The PDK used here is IHP SG13G2 with a modified .lib file: the timing, capacitance and power values were changed, while the .lef, .gds and wire RC files are unchanged. All results below are for the modified .lib, and differ from what the original PDK gives.

[config.mk]
export PLATFORM = ihp-sg13g2
export DESIGN_NAME = harvard_bus_sequencer
export DESIGN_NICKNAME = d
export VERILOG_FILES = /design/src/rtl/harvard_bus_sequencer.sv
export SDC_FILE = /design/constraint.sdc
export NUM_CORES = 1
export LEC_CHECK = 0
export BUFFER_PORTS_ARGS = -buffer_cell sg13g2_buf_1
export CAP_MARGIN = 20
export CORE_UTILIZATION = 35
export DETAILED_ROUTE_END_ITERATION = 7
export HOLD_SLACK_MARGIN = 0.03
export LIB_FILES = /design/modified/sg13g2_stdcell_typ_1p20V_25C.lib
export PLACE_DENSITY = 0.71
export SLEW_MARGIN = 10
export SYNTH_ARGS = -nofsm -noshare
export SYNTH_HDL_FRONTEND = slang
export SYNTH_SLANG_ARGS = --single-unit
export TNS_END_PERCENT = 5
[constraint.sdc]
create_clock -name clk -period 2.3 [get_ports clk]
set_input_delay 0.46 -clock clk [delete_from_list [all_inputs] [get_ports clk]]
set_output_delay 0.46 -clock clk [all_outputs]
set_load 0.05 [all_outputs]
[src/rtl/harvard_bus_sequencer.sv]
`timescale 1ns/1ps
`default_nettype none
// ============================================================================
// Module      : harvard_bus_sequencer
// Description : Multicycle sequencer sharing one Avalon-style memory bus
//               between a single-cycle datapath's instruction and data ports.
//               Fetches an instruction, performs the optional load/store,
//               then issues exactly one datapath commit pulse. Detects the
//               halt address and bus wait timeouts.
// Revision    : 1.0 - initial release
// ============================================================================
module harvard_bus_sequencer #(
    parameter logic [31:0] HALT_ADDR  = 32'h0000_0000,
    parameter int          WAIT_LIMIT = 1023,
    parameter int          CNT_W      = 10
) (
    input  logic        clk,
    input  logic        reset,
    input  logic        clk_enable,
    input  logic [31:0] instr_address,
    output logic [31:0] instr_readdata,
    input  logic [31:0] data_address,
    input  logic [31:0] data_writedata,
    input  logic        data_read,
    input  logic        data_write,
    output logic [31:0] data_readdata,
    output logic        datapath_enable,
    output logic        active,
    output logic        bus_error,
    output logic [31:0] address,
    output logic        read,
    output logic        write,
    output logic [31:0] writedata,
    output logic [3:0]  byteenable,
    input  logic [31:0] readdata,
    input  logic        waitrequest
);

    // Counter value on the last tolerated stall cycle; the next stall edge trips the timeout.
    localparam logic [CNT_W-1:0] C_WAIT_LAST = CNT_W'(WAIT_LIMIT - 1);

    typedef enum logic [1:0] {
        FETCH       = 2'd0,
        EXEC        = 2'd1,
        LOAD_COMMIT = 2'd2,
        HALTED      = 2'd3
    } state_t;

    state_t             state_q, state_d;
    logic [CNT_W-1:0]   wait_cnt_q, wait_cnt_d;
    logic [31:0]        instr_q, instr_d;
    logic [31:0]        ldata_q, ldata_d;
    logic               active_q, active_d;
    logic               error_q, error_d;

    logic               rd_req;
    logic               wr_req;
    logic [31:0]        bus_addr;
    logic [31:0]        bus_wdata;
    logic               stall;
    logic               commit;

    // Bus request decode: strobe, address and write data depend only on state and datapath inputs.
    always_comb begin
        rd_req    = 1'b0;
        wr_req    = 1'b0;
        bus_addr  = '0;
        bus_wdata = '0;
        case (state_q)
            FETCH: begin
                if (instr_address != HALT_ADDR) begin
                    rd_req   = 1'b1;
                    bus_addr = instr_address;
                end
            end
            EXEC: begin
                // A decoder asserting both load and store is handled as a store.
                if (data_write) begin
                    wr_req    = 1'b1;
                    bus_addr  = data_address;
                    bus_wdata = data_writedata;
                end else if (data_read) begin
                    rd_req   = 1'b1;
                    bus_addr = data_address;
                end
            end
            default: ;
        endcase
    end

    assign stall = (rd_req | wr_req) & waitrequest;

    // Next-state, latch and commit logic; a stalled cycle only advances the timeout counter.
    always_comb begin
        state_d    = state_q;
        wait_cnt_d = wait_cnt_q;
        instr_d    = instr_q;
        ldata_d    = ldata_q;
        active_d   = active_q;
        error_d    = error_q;
        commit     = 1'b0;
        if (stall) begin
            if (wait_cnt_q == C_WAIT_LAST) begin
                state_d    = HALTED;
                error_d    = 1'b1;
                active_d   = 1'b0;
                wait_cnt_d = '0;
            end else begin
                wait_cnt_d = wait_cnt_q + CNT_W'(1);
            end
        end else begin
            wait_cnt_d = '0;
            case (state_q)
                FETCH: begin
                    if (instr_address == HALT_ADDR) begin
                        state_d  = HALTED;
                        active_d = 1'b0;
                    end else begin
                        instr_d = readdata;
                        state_d = EXEC;
                    end
                end
                EXEC: begin
                    if (rd_req) begin
                        ldata_d = readdata;
                        state_d = LOAD_COMMIT;
                    end else begin
                        // ALU op, or a store whose transfer completes this cycle.
                        commit  = 1'b1;
                        state_d = FETCH;
                    end
                end
                LOAD_COMMIT: begin
                    commit  = 1'b1;
                    state_d = FETCH;
                end
                default: ;
            endcase
        end
    end

    // State and latch registers; everything freezes while clk_enable is low.
    always_ff @(posedge clk) begin
        if (reset) begin
            state_q    <= FETCH;
            wait_cnt_q <= '0;
            instr_q    <= '0;
            ldata_q    <= '0;
            active_q   <= 1'b1;
            error_q    <= 1'b0;
        end else if (clk_enable) begin
            state_q    <= state_d;
            wait_cnt_q <= wait_cnt_d;
            instr_q    <= instr_d;
            ldata_q    <= ldata_d;
            active_q   <= active_d;
            error_q    <= error_d;
        end
    end

    // Strobes stay up while clk_enable is low so an Avalon transfer is never withdrawn;
    // reset abandons any pending access.
    assign read            = rd_req & ~reset;
    assign write           = wr_req & ~reset;
    assign address         = reset ? 32'h0 : bus_addr;
    assign writedata       = reset ? 32'h0 : bus_wdata;
    assign byteenable      = 4'b1111;
    assign datapath_enable = commit & clk_enable & ~reset;
    assign instr_readdata  = instr_q;
    assign data_readdata   = ldata_q;
    assign active          = active_q;
    assign bus_error       = error_q;

endmodule
`default_nettype wire

[ihp-sg13g2_excerpts/config.mk]
# From ihp-sg13g2/config.mk (excerpt)
# The design's config.mk overrides what is set with ?=.
export DONT_USE_CELLS += \
sg13g2_lgcp_1 \
sg13g2_sighold \
sg13g2_slgcp_1 \
sg13g2_dfrbp_2
export IO_PLACER_V ?= Metal2
export IO_PLACER_H ?= Metal3
export CORE_MARGIN ?= 17.5
export PLACE_DENSITY ?= 0.65
export MIN_ROUTING_LAYER    ?= Metal2
export MAX_ROUTING_LAYER    ?= Metal5
[ihp-sg13g2_excerpts/tech.lef]
# From ihp-sg13g2/lef/sg13g2_tech.lef (excerpt)
LAYER Metal1
  TYPE ROUTING ;
  DIRECTION HORIZONTAL ;
  PITCH 0.42 ;
  WIDTH 0.16 ;
END Metal1
LAYER Metal2
  TYPE ROUTING ;
  DIRECTION VERTICAL ;
  PITCH 0.48 ;
  WIDTH 0.20 ;
END Metal2
LAYER Metal3
  TYPE ROUTING ;
  DIRECTION HORIZONTAL ;
  PITCH 0.42 ;
  WIDTH 0.20 ;
END Metal3
LAYER Metal4
  TYPE ROUTING ;
  DIRECTION VERTICAL ;
  PITCH 0.48 ;
  WIDTH 0.20 ;
END Metal4
LAYER Metal5
  TYPE ROUTING ;
  DIRECTION HORIZONTAL ;
  PITCH 0.42 ;
  WIDTH 0.20 ;
END Metal5
# From ihp-sg13g2/lef/sg13g2_stdcell.lef (excerpt)
SITE CoreSite
  CLASS CORE ;
  SIZE 0.48 BY 3.78 ;
END CoreSite
[ihp-sg13g2_excerpts/setRC.tcl]
# From ihp-sg13g2/setRC.tcl (excerpt)
# kohm/um and pF/um, for estimates until the routed wires are extracted.
set_layer_rc -layer Metal2 -resistance 2.53519E-03 -capacitance 1.69121E-04
set_layer_rc -layer Metal3 -resistance 1.54329E-03 -capacitance 1.82832E-04
set_layer_rc -layer Metal4 -resistance 6.31424E-04 -capacitance 1.66454E-04
set_layer_rc -layer Metal5 -resistance 6.84051E-04 -capacitance 8.57431E-05
set_wire_rc -signal -resistance 2.07259E-03 -capacitance 1.73072E-04
set_wire_rc -clock -resistance 2.48603E-03 -capacitance 1.44812E-04
[ihp-sg13g2_excerpts/modified/cells.lib]
/* modified .lib: these are not the original PDK's values */
/* An excerpt, not the whole library; the values are the modified ones that the flow read. It holds,
   for a selection of cell families, the type with the most instances after synthesis of run 1. It
   also covers part of the worst setup path after synthesis of run 1. Some of that path's arcs have
   their delay table, with only the index points near the path's slews and loads. The other tables
   are samples, cut to their first index points. Everything else is left out. */
/* /design/modified/sg13g2_stdcell_typ_1p20V_25C.lib (modified) */
library (sg13g2_stdcell_typ_1p20V_25C) {
  delay_model : table_lookup;
  capacitive_load_unit (1,pf);
  leakage_power_unit : "1pW";
  time_unit : "1ns";
  voltage_unit : "1V";
  nom_voltage : 1.2;
  power_lut_template (POWER_7x7ds1) {
    variable_1 : input_transition_time;
    variable_2 : total_output_net_capacitance;
  }
  lu_table_template (TIMING_DELAY_7x7ds1) {
    variable_1 : input_net_transition;
    variable_2 : total_output_net_capacitance;
  }
  power_lut_template (passive_POWER_7x1ds1) {
    variable_1 : input_transition_time;
  }
  cell (sg13g2_a21oi_1) {
    area : 9.072;
    cell_leakage_power : 72.1205;
    pin (Y) {
      direction : "output";
      function : "!((A1*A2)+B1)";
    }
    pin (A1) {
      direction : "input";
      capacitance : 0.00328517;
    }
    pin (A2) {
      direction : "input";
      capacitance : 0.00332394;
    }
    pin (B1) {
      direction : "input";
      capacitance : 0.00313734;
    }
  }
  cell (sg13g2_a21oi_2) {
    area : 14.5152;
    pin (Y) {
      direction : "output";
      function : "!((A1*A2)+B1)";
      timing () {
        related_pin : "A2";
        timing_sense : negative_unate;
        timing_type : combinational;
        cell_fall (TIMING_DELAY_7x7ds1) {
          index_1 ("0.0186, 0.0966");
          index_2 ("0.001, 0.0468");
          values ( \
            "0.0468339, 0.158614", \
            "0.0790056, 0.201609" \
          );
        }
      }
    }
    pin (A1) {
      direction : "input";
      capacitance : 0.00633621;
    }
    pin (A2) {
      direction : "input";
      capacitance : 0.00662751;
    }
    pin (B1) {
      direction : "input";
      capacitance : 0.00614772;
    }
  }
  cell (sg13g2_and2_1) {
    area : 9.072;
    cell_leakage_power : 97.7031;
    pin (X) {
      direction : "output";
      function : "(A*B)";
      timing () {
        related_pin : "A";
        timing_sense : positive_unate;
        timing_type : combinational;
        cell_rise (TIMING_DELAY_7x7ds1) {
          index_1 ("0.0186, 0.0966");
          index_2 ("0.001, 0.0234, 0.039");
          values ( \
            "0.0583418, 0.118872, 0.157331", \
            "0.0866687, 0.148056, 0.186447" \
          );
        }
      }
    }
    pin (A) {
      direction : "input";
      capacitance : 0.00287309;
    }
    pin (B) {
      direction : "input";
      capacitance : 0.00286582;
    }
  }
  cell (sg13g2_buf_1) {
    area : 7.2576;
    cell_leakage_power : 86.0473;
    pin (X) {
      direction : "output";
      function : "A";
    }
    pin (A) {
      direction : "input";
      capacitance : 0.00203705;
    }
  }
  cell (sg13g2_buf_8) {
    area : 23.5872;
    pin (X) {
      direction : "output";
      function : "A";
      timing () {
        related_pin : "A";
        timing_sense : positive_unate;
        timing_type : combinational;
        cell_rise (TIMING_DELAY_7x7ds1) {
          index_1 ("0.0186, 0.0966, 0.174, 0.3294");
          index_2 ("0.001, 0.1872");
          values ( \
            "0.0631336, 0.145443", \
            "0.105857, 0.189495", \
            "0.133652, 0.219509", \
            "0.173844, 0.264744" \
          );
        }
      }
    }
    pin (A) {
      direction : "input";
      capacitance : 0.0077092;
    }
  }
  cell (sg13g2_dfrbpq_1) {
    area : 48.9888;
    cell_leakage_power : 484.99;
    pin (Q) {
      direction : "output";
      function : "IQ";
      timing () {
        related_pin : "CLK";
        timing_sense : non_unate;
        timing_type : rising_edge;
        cell_rise (TIMING_DELAY_7x7ds1) {
          index_1 ("0.0186, 0.0966, 0.174");
          index_2 ("0.001, 0.0234, 0.039");
          values ( \
            "0.187574, 0.265867, 0.317846", \
            "0.23266, 0.311642, 0.363761", \
            "0.263462, 0.3423, 0.394405" \
          );
        }
      }
    }
    pin (CLK) {
      direction : "input";
      capacitance : 0.00315744;
      internal_power () {
        rise_power (passive_POWER_7x1ds1) {
          index_1 ("0.0186, 0.0966");
          values ( \
            "0.0134771, 0.0130058" \
          );
        }
      }
    }
    pin (D) {
      direction : "input";
      capacitance : 0.00161837;
    }
    pin (RESET_B) {
      direction : "input";
      capacitance : 0.00579879;
    }
    ff (IQ,IQN) {
      clear : "RESET_B'";
      clocked_on : "CLK";
      next_state : "D";
    }
  }
  cell (sg13g2_inv_1) {
    area : 5.4432;
    cell_leakage_power : 78.124;
    pin (Y) {
      direction : "output";
      function : "!(A)";
      timing () {
        related_pin : "A";
        timing_sense : negative_unate;
        timing_type : combinational;
        cell_rise (TIMING_DELAY_7x7ds1) {
          index_1 ("0.0186, 0.0966");
          index_2 ("0.001, 0.0234, 0.039");
          values ( \
            "0.0234438, 0.0967825, 0.146076", \
            "0.0454101, 0.145212, 0.19647" \
          );
        }
      }
    }
    pin (A) {
      direction : "input";
      capacitance : 0.00326889;
    }
  }
  cell (sg13g2_nand2_1) {
    area : 7.2576;
    cell_leakage_power : 99.1196;
    pin (Y) {
      direction : "output";
      function : "!(A*B)";
      internal_power () {
        related_pin : "B";
        rise_power (POWER_7x7ds1) {
          index_1 ("0.0186, 0.0966");
          index_2 ("0.001, 0.0234, 0.039");
          values ( \
            "0.00161125, 0.00173311, 0.00171273", \
            "0.00148524, 0.00162067, 0.00162496" \
          );
        }
      }
    }
    pin (A) {
      direction : "input";
      capacitance : 0.0026262;
    }
    pin (B) {
      direction : "input";
      capacitance : 0.00271009;
    }
  }
  cell (sg13g2_nand4_1) {
    area : 10.8864;
    pin (Y) {
      direction : "output";
      function : "!(A*B*C*D)";
      timing () {
        related_pin : "D";
        timing_sense : negative_unate;
        timing_type : combinational;
        cell_fall (TIMING_DELAY_7x7ds1) {
          index_1 ("0.174, 0.3294, 0.6408");
          index_2 ("0.001, 0.0234, 0.039");
          values ( \
            "0.18469, 0.457617, 0.637851", \
            "0.222635, 0.516862, 0.701628", \
            "0.273946, 0.61667, 0.814097" \
          );
        }
      }
    }
    pin (A) {
      direction : "input";
      capacitance : 0.00261264;
    }
    pin (B) {
      direction : "input";
      capacitance : 0.00273941;
    }
    pin (C) {
      direction : "input";
      capacitance : 0.00275645;
    }
    pin (D) {
      direction : "input";
      capacitance : 0.0027294;
    }
  }
  cell (sg13g2_nor2_1) {
    area : 7.2576;
    cell_leakage_power : 63.8511;
    pin (Y) {
      direction : "output";
      function : "!(A+B)";
    }
    pin (A) {
      direction : "input";
      capacitance : 0.00304068;
    }
    pin (B) {
      direction : "input";
      capacitance : 0.00291906;
    }
  }
  cell (sg13g2_nor3_2) {
    area : 16.3296;
    pin (Y) {
      direction : "output";
      function : "!(A+B+C)";
      timing () {
        related_pin : "A";
        timing_sense : negative_unate;
        timing_type : combinational;
        cell_rise (TIMING_DELAY_7x7ds1) {
          index_1 ("0.0186, 0.0966");
          index_2 ("0.001, 0.0468, 0.078, 0.1296");
          values ( \
            "0.103334, 0.406279, 0.609507, 0.944875", \
            "0.140438, 0.446769, 0.650732, 0.987145" \
          );
        }
      }
    }
    pin (A) {
      direction : "input";
      capacitance : 0.00575969;
    }
    pin (B) {
      direction : "input";
      capacitance : 0.0057518;
    }
    pin (C) {
      direction : "input";
      capacitance : 0.00557185;
    }
  }
  cell (sg13g2_nor4_1) {
    area : 10.8864;
    pin (Y) {
      direction : "output";
      function : "!(A+B+C+D)";
      timing () {
        related_pin : "A";
        timing_sense : negative_unate;
        timing_type : combinational;
        cell_rise (TIMING_DELAY_7x7ds1) {
          index_1 ("0.0186, 0.0966");
          index_2 ("0.001, 0.0234, 0.039");
          values ( \
            "0.171488, 0.566251, 0.837636", \
            "0.208918, 0.604836, 0.876907" \
          );
        }
      }
    }
    pin (A) {
      direction : "input";
      capacitance : 0.00298675;
    }
    pin (B) {
      direction : "input";
      capacitance : 0.003003;
    }
    pin (C) {
      direction : "input";
      capacitance : 0.00297233;
    }
    pin (D) {
      direction : "input";
      capacitance : 0.00283259;
    }
  }
  cell (sg13g2_o21ai_1) {
    area : 9.072;
    cell_leakage_power : 155.767;
    pin (Y) {
      direction : "output";
      function : "!((A1+A2)*B1)";
      timing () {
        related_pin : "A1";
        timing_sense : negative_unate;
        timing_type : combinational;
        cell_rise (TIMING_DELAY_7x7ds1) {
          index_1 ("0.0966, 0.174, 0.3294, 0.6408");
          index_2 ("0.001, 0.0234, 0.039");
          values ( \
            "0.0839065, 0.225308, 0.320031", \
            "0.100218, 0.249713, 0.344783", \
            "0.123358, 0.294378, 0.39344", \
            "0.155815, 0.368749, 0.480239" \
          );
        }
      }
      internal_power () {
        related_pin : "B1";
        rise_power (POWER_7x7ds1) {
          index_1 ("0.0186, 0.0966");
          index_2 ("0.001, 0.0234, 0.039");
          values ( \
            "0.00188149, 0.00245205, 0.00244358", \
            "0.0017111, 0.00218983, 0.00223313" \
          );
        }
      }
    }
    pin (A1) {
      direction : "input";
      capacitance : 0.00421444;
    }
    pin (A2) {
      direction : "input";
      capacitance : 0.00417575;
    }
    pin (B1) {
      direction : "input";
      capacitance : 0.00401204;
    }
  }
  cell (sg13g2_or4_1) {
    area : 14.5152;
    cell_leakage_power : 142.725;
    pin (X) {
      direction : "output";
      function : "(A+B+C+D)";
      timing () {
        related_pin : "A";
        timing_sense : positive_unate;
        timing_type : combinational;
        cell_rise (TIMING_DELAY_7x7ds1) {
          index_1 ("0.0186, 0.0966, 0.174");
          index_2 ("0.001, 0.0234");
          values ( \
            "0.0992985, 0.201671", \
            "0.162626, 0.264773", \
            "0.206387, 0.310349" \
          );
        }
      }
    }
    pin (A) {
      direction : "input";
      capacitance : 0.00331245;
    }
    pin (B) {
      direction : "input";
      capacitance : 0.00319635;
    }
    pin (C) {
      direction : "input";
      capacitance : 0.00315442;
    }
    pin (D) {
      direction : "input";
      capacitance : 0.00304933;
    }
  }
  cell (sg13g2_tiehi) {
    area : 7.2576;
    cell_leakage_power : 60.9694;
    pin (L_HI) {
      direction : "output";
      function : "1";
    }
  }
  cell (sg13g2_xor2_1) {
    area : 14.5152;
    cell_leakage_power : 240.262;
    pin (X) {
      direction : "output";
      function : "(A^B)";
      timing () {
        related_pin : "A";
        timing_sense : non_unate;
        timing_type : combinational;
        cell_rise (TIMING_DELAY_7x7ds1) {
          index_1 ("0.0186, 0.0966");
          index_2 ("0.001, 0.0234");
          values ( \
            "0.0675351, 0.219267", \
            "0.100441, 0.257332" \
          );
        }
      }
    }
    pin (A) {
      direction : "input";
      capacitance : 0.00792847;
    }
    pin (B) {
      direction : "input";
      capacitance : 0.00708714;
    }
  }
}
Results with the modified .lib:
* Word-level counts from Yosys, hierarchy flattened
Cells that the tools add are included.
** Storage, ports and cells
- Input port bits :: 134
- Logic and storage cells :: 59
- Flip-flop bits (word level) :: 78
- Output and inout port bits :: 137
** Cells by class
- Add/subtract/negate cells :: 1
- Reductions and logical operators :: 11
- Muxes and demuxes :: 28
- Eq/ne operators :: 4
- Bitwise operators :: 9
** Operators with widths (count)
- 2-to-1 mux 32 bit :: 7
- case mux 32 bit (2 select lines) :: 1
- zero test 32 bit :: 1
- nonzero test 32 bit :: 1
- 2-to-1 mux 10 bit :: 2
- AND reduction 4 bit :: 3
- 2-to-1 mux 1 bit :: 11
- adder 10 x 1 -> 10 bit, second input constant :: 1
- equality test 10 bit, second input constant :: 1
- 2-to-1 mux 2 bit :: 4
- case mux 2 bit (3 select lines) :: 1
- AND reduction 3 bit :: 2
- bitwise AND 1 bit :: 5
- case mux 1 bit (2 select lines) :: 2
- nonzero test 2 bit :: 2
- nonzero test 4 bit :: 1
- NOT 1 bit :: 3
- equality test 2 x 1 -> 1 bit, second input constant :: 1
- equality test 2 bit, second input constant :: 1
- zero test 2 bit :: 1
- inequality test 2 x 1 -> 1 bit, second input constant :: 1
- OR 1 bit :: 1

* Longest topological paths before layout
Gate-level depths: netlist of run 1.
- Depth in word-level cells :: 8
- Mapped depth :: 9
- Gate-level depth less buffers :: 5

* Least setup slack after synthesis of run 1
Ideal clock, no wire load.
- Path type :: input port to output port
- From :: input instr_address[31]
- To :: output datapath_enable
- Path buffers :: 1
- Setup slack :: -0.022 ns
- Data required time :: 1.840 ns
- Data arrival time :: 1.862 ns
- Stages on the path :: 6
- Cells stage by stage :: nor4_1 > nand4_1 > o21ai_1 > buf_8 > a21oi_2 > nor3_2
** On the way
- Longest elaborated chain between the ends :: 8
- Elaborated cells on any way between the ends :: 10
- Classes of those cells :: 5 x mux; 4 x bitwise; 1 x reduce/logical
** Ends and longest elaborated chain
- start, declared :: RTL line 20 : input logic [31:0] instr_address,
- nonzero test 32 bit (*) :: RTL line 71 : if (instr_address != HALT_ADDR) begin
- 2-to-1 mux 1 bit (*) :: RTL line 71
- case mux 1 bit (2 select lines) (*) :: RTL line 69 : case (state_q)
- 2-to-1 mux 1 bit / OR 1 bit (equally long branches) :: RTL line 124, 91
- case mux 1 bit (2 select lines) / bitwise AND 1 bit (equally long branches) :: RTL line 113, 91
- 2-to-1 mux 1 bit (*) :: RTL line 102 : if (stall) begin
- bitwise AND 1 bit (*) (2 in a row) :: RTL line 168 : assign datapath_enable = commit & clk_enable & ~reset;
- end, declared :: RTL line 27 : output logic datapath_enable,
Mark *: on every way between the ends. The rest lies on a longest branch, timed or not.

* Worst setup path after layout of run 1
- From :: input instr_address[30]
- To :: output read
** On the way
- Longest elaborated chain between the ends :: 4
** Ends and longest elaborated chain
- nonzero test 32 bit :: RTL line 71
- 2-to-1 mux 1 bit :: RTL line 71
- case mux 1 bit (2 select lines) :: RTL line 69
- bitwise AND 1 bit :: RTL line 163 : assign read = rd_req & ~reset;
- end, declared :: RTL line 31 : output logic read,
No other way between the ends.

* Use of the excerpt's cells after synthesis of run 1
** Cells by type
- dfrbpq_1 :: count 78, area of all instances 3821.1 um^2
- nand2_1 :: count 72, area of all instances 522.5 um^2
- nor2_1 :: count 46, area of all instances 333.8 um^2
- o21ai_1 :: count 44, area of all instances 399.2 um^2
- a21oi_1 :: count 39, area of all instances 353.8 um^2
- buf_1 :: count 39, area of all instances 283.0 um^2
- and2_1 :: count 33, area of all instances 299.4 um^2
- a21oi_2 :: count 32, area of all instances 464.5 um^2
- inv_1 :: count 11, area of all instances 59.9 um^2
- nor4_1 :: count 8, area of all instances 87.1 um^2
- nand4_1 :: count 5, area of all instances 54.4 um^2
- nor3_2 :: count 4, area of all instances 65.3 um^2
- xor2_1 :: count 4, area of all instances 58.1 um^2
- buf_8 :: count 3, area of all instances 70.8 um^2
- or4_1 :: count 1, area of all instances 14.5 um^2
- tiehi :: count 1, area of all instances 7.3 um^2
- types not in the excerpt (18) :: count 119, area of all instances 1412.2 um^2
- all cells :: count 539, area of all instances 8306.9 um^2

* Cell delays on the worst setup path before layout of run 1
Ideal clock, no wire load.
** Start of the path
- Path type :: input port to output port
- Input arrival :: 0.4600 ns
** Arcs
- nor4_1 :: timing arc A->Y, transitions fall->rise, input slew 0.0000 ns, fanout 2, load capacitance 0.0057 pF, cell delay 0.2458 ns
- nand4_1 :: timing arc D->Y, transitions rise->fall, input slew 0.2320 ns, fanout 3, load capacitance 0.0112 pF, cell delay 0.3271 ns
- o21ai_1 :: timing arc A1->Y, transitions fall->rise, input slew 0.2672 ns, fanout 1, load capacitance 0.0078 pF, cell delay 0.1637 ns
- buf_8 :: timing arc A->X, transitions rise->rise, input slew 0.1296 ns, fanout 6, load capacitance 0.0622 pF, cell delay 0.1455 ns
- a21oi_2 :: timing arc A2->Y, transitions rise->fall, input slew 0.0544 ns, fanout 1, load capacitance 0.0058 pF, cell delay 0.0739 ns
- nor3_2 :: timing arc A->Y, transitions fall->rise, input slew 0.0554 ns, fanout 1, load capacitance 0.0500 pF, cell delay 0.4463 ns
** End of the path
- Data arrival time :: 1.8622 ns
- Data required time :: 1.8400 ns
- Setup slack :: -0.0222 ns

Results with the modified .lib:
==> run summary, run 1 <==
=====================================================================================
Power density of the placed cells                                         355 nW/um^2
Achievable Freq                                                               449 MHz
Series of cell instances along the critical path                         buf_1, nor4_2, buf_1, nand4_1, buf_1, nor3_2, nor4_1, buf_8
Register cell area after layout                                            3820 sq um
Nets@finish                                                                      1077
GRT Overall Usage                                                               9.19%
Pins over their fanout limit                                                        1
Clock-pin slew of the registers on the worst-case setup and hold paths        0.03 ns
Remaining design rule violation count                                               0
Type of the tightest min-delay check                                     flip-flop to flip-flop
Metal4 Routed Length                                                      361 microns
Horizontal die dimension                                                  189 microns
Largest area contributor in the synthesized netlist                      sg13g2_dfrbpq_1
Cell type with the highest occurrence count on the critical path         sg13g2_buf_1
Kind of cell adding the most delay to the critical path                  simple AND/OR/NAND/NOR gates
Setup Crit Path Kind                                                     input pin to output port
Floorplan die height                                                      189 microns
Post-synthesis cell count                                                         539
Failing checks                                                           fanout limit
Initial antenna violation count                                                     0
Number of global-route vias before repair                                        5194
DIE AREA                                                                  35700 sq um
Detailed-router iteration count before antenna repair                               4
Routed wirelength normalized by instance count                           26.4 microns
Register bit total from synthesis                                                  78
Setup-failing EPs final                                                             0
Clock buffer count from CTS                                                        17
Data arrival time at the worst-slack endpoint                                 1.77 ns
Largest net degree at the start of global routing                                  17
Cell Count, Final, Fillers Out                                                    943
Top cells by area, synth                                                 sg13g2_dfrbpq_1 (46%), sg13g2_nand2_1 (6.3%), sg13g2_a21oi_2 (5.6%), sg13g2_o21ai_1 (4.8%), sg13g2_nand3_1 (4.4%)
Accumulated negative setup slack                                                 0 ns
Remaining max-slew budget at the tightest pin                                   84.5%
Starting density of the core                                                    35.8%
Fraction of the cycle the final worst path needs                                96.8%
Result of the run                                                        finished, violations left
First-pass GRT wire length                                               37300 microns
Largest buffer count on any clock path                                              2
Number of buffers added on ports                                                  266
Ratio of cells with drive above 1 in the final layout                           14.6%
Critical-path top delay cell                                             sg13g2_nor4_2
RSZ-0062 raised after global routing                                              yes
Worst path bufs/invs                                                                4
CP peak stage delay                                                           0.25 ns
Kind of capture point of the worst setup path                             output port
Number of antenna diodes                                                            0
Count of synthesis-stage warnings from yosys                                        1
Tapcells                                                                            0
Metal2 Routed Length                                                     14200 microns
Leakage dissipation                                                            743 nW
Core Region                                                               23200 sq um
Gpl congestion                                                                  0.555
Synth Cell Area                                                            8310 sq um
Worst Clk Skew                                                              0.0104 ns
Utilization of the core after routing                                           54.7%
Worst skew pair latency                                                       0.32 ns
Fin. Hold Viols                                                                     0
Peak supply drop                                                              6560 uV
Period minus WS final                                                         2.23 ns
Final global-route overflow total                                                   0
Crit path required time                                                       1.84 ns
Main synth FF type                                                       sg13g2_dfrbpq_1
Total number of vias                                                             5035
Transition at the pin with the smallest max-transition slack                 0.390 ns
Fill cell count                                                                  1337
Hpwl dp                                                                  21200 microns
Buffer cell driving the clock tree root                                  sg13g2_buf_8
Clock tree sinks                                                                   78
Area added between synthesis and finish                                         52.8%
DRC violation total after the first TritonRoute iteration                         287
Multi-input gate area                                                      3840 sq um
# rows                                                                             40
Clock tree from TritonCTS                                                        done
Top-Level Pins                                                                    271
Top Layer Used                                                                 Metal5
Placed insts                                                                      918
Part of the Yosys area used for sequential elements                             46.0%
Total routed wirelength                                                  24900 microns
Drt via density                                                                  5.34
Pins over their slew limit                                                          0
Critical Path Start Type                                                    input pin
Synthesized area divided by synthesized cell count                         15.4 sq um
Count of nets left with antenna violations after detail routing                     0
Overall Power                                                               0.00450 W
Area share of the leading cell type in the synthesized netlist                  46.0%
Highest fanout seen on the critical path                                            2
Unique cell type count in the Yosys netlist                                        34
Max capacitance violation total                                                     0
Metal3 routed WL                                                         10300 microns
Maximum level of the CTS H-tree                                                     4
=====================================================================================
==> registers in the layout, summed over array words and instances, names as in the netlist <==
register        flops
data_readdata      32
instr_readdata     32
wait_cnt_q         10
state_q             2
active              1
bus_error           1
==> per-layer routing <==
metal	up-vias	track usage [%]
Metal1	2655	-
Metal4	2	0.0749
Metal5	-	0
Metal3	76	13.7
Metal2	2302	24.1
==> power by group <==
| group | total [W] | internal, W | switching, W |
|---|---|---|---|
| combinational | 0.000716 | 0.000248 | 0.000467 |
| clock | 0.00147 | 0.00103 | 0.000434 |
| sequential | 0.00232 | 0.00230 | 0.0000183 |
==> cells by family after synthesis <==
group	share of synthesized area, %
other	0.0874
DFF	46.0
xor gates and xnor gates	1.22
buffers and inverters	8.52
AOI/OAI and AO/OA	19.5
and+or+nand+nor	24.7
==> synth_stat cells (5+ instances only) <==
cell / n
sg13g2_inv_1: 11
sg13g2_a21oi_2: 32
sg13g2_a21oi_1: 39
sg13g2_nor2_1: 46
sg13g2_nand4_1: 5
sg13g2_nand3_1: 40
sg13g2_nor4_1: 8
sg13g2_buf_1: 39
sg13g2_and2_1: 33
sg13g2_nand2_1: 72
sg13g2_dfrbpq_1: 78
sg13g2_buf_2: 6
sg13g2_a22oi_1: 33
sg13g2_o21ai_1: 44
==> per-stage QoR <==
step | cell area [sq um] | worst slack [ns] | hold slack [ns]
after floorplan | 8900 | 0.00928 | 0.391
after global placement | 11800 | -0.102 | 0.340
after detailed placement | 11800 | -0.147 | 0.357
after CTS | 12600 | 0.0141 | 0.354
after global routing | 12700 | -0.0479 | 0.343
final | 12700 | 0.0732 | 0.356
==> area by class of cell <==
cell class	instances	share of cell area, %
Clock inverter	2	0.0858
Sequential cell	78	30.1
Timing Repair Buffer	360	28.5
Tie cell	82	4.69
Inverter	11	0.472
Clock buffer	17	5.90
Multi-Input combinational cell	393	30.2
==> path summary, 6_finish.rpt <==
kind	start	end	slack, ns	depth (start not counted)
min	bus_error$_SDFFE_PP0P_	bus_error$_SDFFE_PP0P_	0.36	2
min reg2reg	bus_error$_SDFFE_PP0P_	bus_error$_SDFFE_PP0P_	0.36	2
max	instr_address[30]	read	0.07	8
max reg2reg	wait_cnt_q[4]$_SDFFE_PP0P_	state_q[0]$_SDFFE_PP0P_	0.51	5
==> layout by cell type (no fill, tap or decap), drive strengths merged, types with 13 or more instances in the layout <==
master | Yosys | routed
a21oi | 71 | 71
a22oi | 33 | 33
and2 | 33 | 33
buf | 56 | 377
dfrbpq | 78 | 78
inv | 11 | 13
nand2 | 72 | 72
nand3 | 40 | 40
nor2 | 48 | 48
o21ai | 44 | 44
tiehi | 1 | 82
==> repair_timing <==
action / 4_1_cts / 5_1_grt
resized for setup: 2 / 8
pin swaps: 1 / 4
setup buffers: 0 / 6
setup endpoints to repair: 2 / 43
hold buffers: 0 / 0
==> worst reg2reg max path, stage delays in order (launching register included) <==
cell,delay (ns)
sg13g2_dfrbpq_1,0.26
sg13g2_nand3_1,0.29
sg13g2_nor2_1,0.30
sg13g2_a221oi_1,0.27
sg13g2_or3_1,0.31
sg13g2_a221oi_1,0.18
Power figures use the tool's default switching activity.
==> run 2: changes to the inputs <==
Settings changed: BUFFER_PORTS_ARGS -buffer_cell sg13g2_buf_1 to unset, DONT_BUFFER_PORTS set to 1, PLACE_DENSITY 0.71 to 0.58.
Results with the modified .lib:
==> run 2 against run 1 <==
Against the previous run:
- the run still ends with fanout limit unresolved
- final cell count decreased by 29%
- clock power hardly changed
- power decreased by 3.4%
- register-to-register slack got worse by 0.04 ns
- via count shrank 15%
- first-iteration DRC count down 30%
- sequential share of layout area up 8.0 points
- critical path depth decreased by 1
- critical path type unchanged
- largest cell class is now sequential cells
==> run summary, run 2 (synthesis gave the netlist of run 1 again) <==
=====================================================================================
Metal2 Routed Length                                                     12300 microns
Kind of capture point of the worst setup path                             output port
Max capacitance violation total                                                     0
Remaining design rule violation count                                               0
Leading cell type in the layout, fill and taps excluded                  sg13g2_tiehi
RSZ-0062 raised after global routing                                              yes
Power density of the placed cells                                         434 nW/um^2
Number of antenna diodes                                                            0
Fin Hold WS                                                                  0.220 ns
Kind of cell adding the most delay to the critical path                  simple AND/OR/NAND/NOR gates
Routed wirelength normalized by instance count                           34.4 microns
Achievable Freq                                                               455 MHz
First-pass GRT wire length                                               34000 microns
GRT Overall Usage                                                               8.46%
Drt via density                                                                  6.37
Leakage dissipation                                                            895 nW
Result of the run                                                        finished, violations left
Gpl congestion                                                                  0.542
Transition at the pin with the smallest max-transition slack                 0.411 ns
Period minus WS final                                                         2.20 ns
Pins over their fanout limit                                                        1
Clock-pin slew of the registers on the worst-case setup and hold paths        0.03 ns
Logic depth of the worst register-to-register path                                  8
Core Region                                                               23200 sq um
Critical Path Start Type                                                    input pin
Largest buffer count on any clock path                                              2
Starting density of the core                                                    35.8%
CP peak stage delay                                                           0.30 ns
Count of nets left with antenna violations after detail routing                     0
Nets@finish                                                                       806
Peak supply drop                                                              5980 uV
Maximum level of the CTS H-tree                                                     4
Instance count on the critical path                                                 7
Area added between synthesis and finish                                         20.6%
Total number of vias                                                             4283
DIE AREA                                                                  35700 sq um
Metal4 Routed Length                                                      697 microns
Final global-route overflow total                                                   0
Tapcells                                                                            0
# rows                                                                             40
Fraction of the cycle the final worst path needs                                95.7%
Placed insts                                                                      650
Cell Count, Final, Fillers Out                                                    672
Series of cell instances along the critical path                         nor4_1, nand4_1, buf_1, o21ai_1, a21oi_2, nor3_2, buf_8
Data arrival time at the worst-slack endpoint                                 1.74 ns
Setup Crit Path Kind                                                     input pin to output port
Worst path bufs/invs                                                                2
Initial antenna violation count                                                     0
Number of global-route vias before repair                                        4293
Ratio of cells with drive above 1 in the final layout                           16.8%
DRC violation total after the first TritonRoute iteration                         201
Hold-fix buffers at CTS                                                             0
Type of the tightest min-delay check                                     input pin to flip-flop
Setup-failing EPs final                                                             0
Highest fanout seen on the critical path                                            2
Crit path required time                                                       1.84 ns
Hpwl dp                                                                  19200 microns
Metal3 routed WL                                                         10100 microns
Remaining max-slew budget at the tightest pin                                   83.6%
Horizontal die dimension                                                  189 microns
Floorplan die height                                                      189 microns
Buffer cell driving the clock tree root                                  sg13g2_buf_8
Largest net degree at the start of global routing                                 107
Fin. Hold Viols                                                                     0
Total routed wirelength                                                  23100 microns
Clock tree sinks                                                                   78
Worst Clk Skew                                                             0.00461 ns
Clock tree from TritonCTS                                                        done
Post-route worst setup slack                                                 0.100 ns
Pins over their slew limit                                                          0
Top-Level Pins                                                                    271
Number of buffers added on ports                                                    0
Hold Path Depth                                                                     1
Most used cells in the layout excluding fill and tap cells               sg13g2_tiehi (82), sg13g2_dfrbpq_1 (77), sg13g2_nand2_1 (72)
Clock buffer count from CTS                                                        17
Critical-path top delay cell                                             sg13g2_nor4_1
Worst setup slack before clock tree synthesis                              -0.0143 ns
Worst skew pair latency                                                       0.32 ns
Detailed-router iteration count before antenna repair                               4
Failing checks                                                           fanout limit
=====================================================================================
[run 2: routing by layer]
metal / up-vias / global-route usage [%] / share of wire (%)
Metal1: 2115 / - / -
Metal2: 2043 / 21.0 / 53
Metal3: 123 / 13.6 / 44
Metal4: 2 / 0.0375 / 3.0
Metal5: - / 0 / 0.030
[run 2: final cells by class]
cell class | count | area, sq um
inverters | 11 | 59.9
multi-input cells | 393 | 3820
repair buffers | 89 | 960
fillers | 1441 | 13200
clock buffers | 17 | 749
clock inverters | 2 | 10.9
flip-flops and latches | 78 | 3820
tie cells | 82 | 595
[run 2: power breakdown]
part	internal, W	total, W	switching [W]
registers	0.00230	0.00238	0.0000816
logic	0.000150	0.000483	0.000333
clock network	0.00103	0.00148	0.000448
total	0.00348	0.00435	0.000863
[run 2: final timing paths]
path,from,endpoint,slack [ns]
max,instr_address[13],datapath_enable,0.10
min reg2reg,wait_cnt_q[7]$_SDFFE_PP0P_,wait_cnt_q[7]$_SDFFE_PP0P_,0.43
max reg2reg,state_q[1]$_SDFFE_PP0P_,instr_readdata[2]$_SDFFE_PP0P_,0.47
min,reset,wait_cnt_q[0]$_SDFFE_PP0P_,0.22
[run 2: stage by stage]
| stage | power, W | utilization, % | area [sq um] | TNS, ns |
|---|---|---|---|---|
| 3_3_place_gp | 0.00287 | 39.4 | 9150 | 0 |
| 4_1_cts | 0.00437 | 42.8 | 9940 | 0 |
| 2_1_floorplan | 0.00280 | - | 8900 | 0 |
| 6_report | 0.00435 | 43.1 | 10000 | 0 |
| 5_1_grt | 0.00447 | 43.1 | 10000 | -0.0865 |
| 3_5_place_dp | 0.00288 | 39.4 | 9150 | -0.0427 |
[run 2: timing repair]
action,4_1_cts,5_1_grt
setup buffers,1,2
gates resized for setup,8,18
pin swaps,1,4
hold endpoints to repair,0,0
setup endpoints to repair,26,23
==> run 3: changes to the inputs <==
Settings changed: PLACE_DENSITY 0.58 to unset.
Clock period 2.3 ns to 2.2 ns, I/O delays scaled along.
Results with the modified .lib:
==> run 3 against run 2 <==
Against the previous run:
- the run still ends with fanout limit unresolved
- utilization rose by 0.92 points
- via count down 0.49%
- sequential power rose by 5%
- non-clock buffer count grew 4
- clock-buffer cell count unchanged
- setup slack got worse by 0.045 ns
- clock power increased by 5%
- largest cell class is now multi-input combinational cells
- final cell count increased by 0.60%
- wire length rose by 3.5%
==> run summary, run 3 (synthesis gave the netlist of run 1 again) <==
=====================================================================================
Result of the run                                                        finished, violations left
Failing checks                                                           fanout limit
Total number of vias                                                             4262
Setup-failing EPs final                                                             0
Nets@finish                                                                       810
Routed wirelength normalized by instance count                           35.4 microns
Placement Cell Area                                                        9300 sq um
Most used cells in the layout excluding fill and tap cells               sg13g2_tiehi (82), sg13g2_dfrbpq_1 (76), sg13g2_nand2_1 (72)
# rows                                                                             40
Crit path required time                                                       1.76 ns
Maximum level of the CTS H-tree                                                     4
Worst Clk Skew                                                             0.00798 ns
Tapcells                                                                            0
Critical Path Start Type                                                    flip-flop
Clock buffer count from CTS                                                        17
Period minus WS final                                                         2.15 ns
Setup Crit Path Kind                                                     flip-flop to output port
Largest buffer count on any clock path                                              2
Count of nets left with antenna violations after detail routing                     0
Area added between synthesis and finish                                         23.1%
Register-to-register setup slack                                              0.34 ns
Initial antenna violation count                                                     0
Remaining max-slew budget at the tightest pin                                   70.1%
Data arrival time at the worst-slack endpoint                                 1.71 ns
Clock tree from TritonCTS                                                        done
Hold-fix buffers at CTS                                                             0
Horizontal die dimension                                                  189 microns
First-pass GRT wire length                                               34700 microns
Worst R2R End                                                            state_q[0]$_SDFFE_PP0P_
Floorplan die height                                                      189 microns
Achievable Freq                                                               466 MHz
Highest fanout seen on the critical path                                            8
Utilization of the core after routing                                           44.1%
End point of the critical path                                            address[19]
Detailed-router iteration count before antenna repair                               4
Pins over their fanout limit                                                        1
Clock-pin slew of the registers on the worst-case setup and hold paths        0.03 ns
Leakage dissipation                                                            888 nW
Summed area of non-filler cells in the final layout                       10200 sq um
Power density of the placed cells                                         448 nW/um^2
DIE AREA                                                                  35700 sq um
Cell Count, Final, Fillers Out                                                    676
Logic depth of the worst register-to-register path                                  5
Fill cell count                                                                  1415
Hpwl dp                                                                  19700 microns
RSZ-0062 raised after global routing                                              yes
Largest net degree at the start of global routing                                 107
Number of buffers added on ports                                                    0
GRT Overall Usage                                                               8.69%
Sw frac                                                                         20.1%
Top-Level Pins                                                                    271
Overall Power                                                               0.00458 W
Transition at the pin with the smallest max-transition slack                 0.750 ns
Number of antenna diodes                                                            0
Logic gate share of total power                                                 11.6%
Placed insts                                                                      649
Final global-route overflow total                                                   0
Worst skew pair latency                                                       0.32 ns
Clock group share of total power                                                34.1%
Leading cell type in the layout, fill and taps excluded                  sg13g2_tiehi
Max capacitance violation total                                                     0
Startpoint of the most critical setup path                               state_q[0]$_SDFFE_PP0P_
Switching power summed over all nets                                       0.000921 W
Number of global-route vias before repair                                        4325
Kind of capture point of the worst setup path                             output port
Reg power frac                                                                  54.4%
Total routed wirelength                                                  23900 microns
Peak supply drop                                                              6280 uV
DRC violation total after the first TritonRoute iteration                         257
Fraction of the cycle the final worst path needs                                97.5%
Remaining design rule violation count                                               0
Source of the worst register-to-register timing path                     wait_cnt_q[4]$_SDFFE_PP0P_
Buffer cell driving the clock tree root                                  sg13g2_buf_8
Clock tree sinks                                                                   78
Ratio of cells with drive above 1 in the final layout                           19.8%
P_int                                                                       0.00366 W
Starting density of the core                                                    35.8%
Fin. Hold Viols                                                                     0
Gpl congestion                                                                  0.493
Core Region                                                               23200 sq um
Drt via density                                                                  6.30
Type of the tightest min-delay check                                     input pin to flip-flop
Pins over their slew limit                                                          0
=====================================================================================
## run 3: changes by cell type in the layout (fill, tap and decap cells not counted), moves of 6 or more
cell / change
sg13g2_buf_1: -9
sg13g2_buf_8: +6
sg13g2_buf_2: +6
sg13g2_nor4_1: -6
sg13g2_nor4_2: +6
## run 3: per-stage QoR
step	worst slack [ns]	hold slack (ns)	TNS, ns
floorplan	-0.0180	0.391	-0.0180
global placement	-0.0209	0.412	-0.187
detailed placement	-0.0854	0.422	-1.25
CTS	-0.0264	0.235	-0.0341
global route	-0.0395	0.239	-0.0697
finish	0.0547	0.260	0
## run 3: critical path: stages, from the launching register on
cell and delay, ns:
sg13g2_dfrbpq_2 0.27, sg13g2_nor2b_2 0.20, sg13g2_and2_2 0.16, sg13g2_buf_4 0.16, sg13g2_buf_4 0.14, sg13g2_a22oi_1 0.13, sg13g2_nor2_1 0.17, sg13g2_buf_8 0.15
## run 3: worst min-delay path by stage
stage                               start                         endpoint  slack, ns  cells past startpoint
6_report                            reset  instr_readdata[19]$_SDFFE_PP0P_       0.26                      1
5_1_grt                      readdata[28]   data_readdata[28]$_SDFFE_PP0P_       0.24                      2
4_1_cts                      readdata[30]   data_readdata[30]$_SDFFE_PP0P_       0.23                      2
3_5_place_dp   wait_cnt_q[7]$_SDFFE_PP0P_       wait_cnt_q[7]$_SDFFE_PP0P_       0.42                      2
3_3_place_gp   wait_cnt_q[6]$_SDFFE_PP0P_       wait_cnt_q[6]$_SDFFE_PP0P_       0.41                      2
2_1_floorplan  wait_cnt_q[7]$_SDFFE_PP0P_       wait_cnt_q[7]$_SDFFE_PP0P_       0.39                      2
## run 3: metal layers
metal | vias to the layer above | global-route usage, % | wire length (microns)
Metal1 | 2113 | - | -
Metal2 | 2045 | 23.2 | 13700
Metal3 | 104 | 12.7 | 9590
Metal4 | 0 | 0 | 654
Metal5 | - | 0 | 0
## run 3: cell type report
class | instances | area (sq um) | area share, %
flip-flops and latches | 78 | 3820 | 37.4
clock buffers | 17 | 749 | 7.32
multi-input cells | 393 | 3890 | 38.0
clock inverters | 2 | 10.9 | 0.106
repair buffers | 93 | 1100 | 10.8
tie cells | 82 | 595 | 5.82
inverters | 11 | 59.9 | 0.585
## run 3: timing repair
action,CTS,global route
setup buffers,1,7
pin swaps,0,10
setup endpoints to repair,29,31
gates resized for setup,25,12
cloned,0,0
## run 3: power groups by stage
stage	Combinational, W	Sequential, W	Clock [W]
global route	0.000568	0.00250	0.00163
detailed placement	0.000508	0.00252	0
finish	0.000530	0.00249	0.00156
floorplan	0.000424	0.00250	0
global placement	0.000498	0.00252	0
CTS	0.000519	0.00249	0.00159
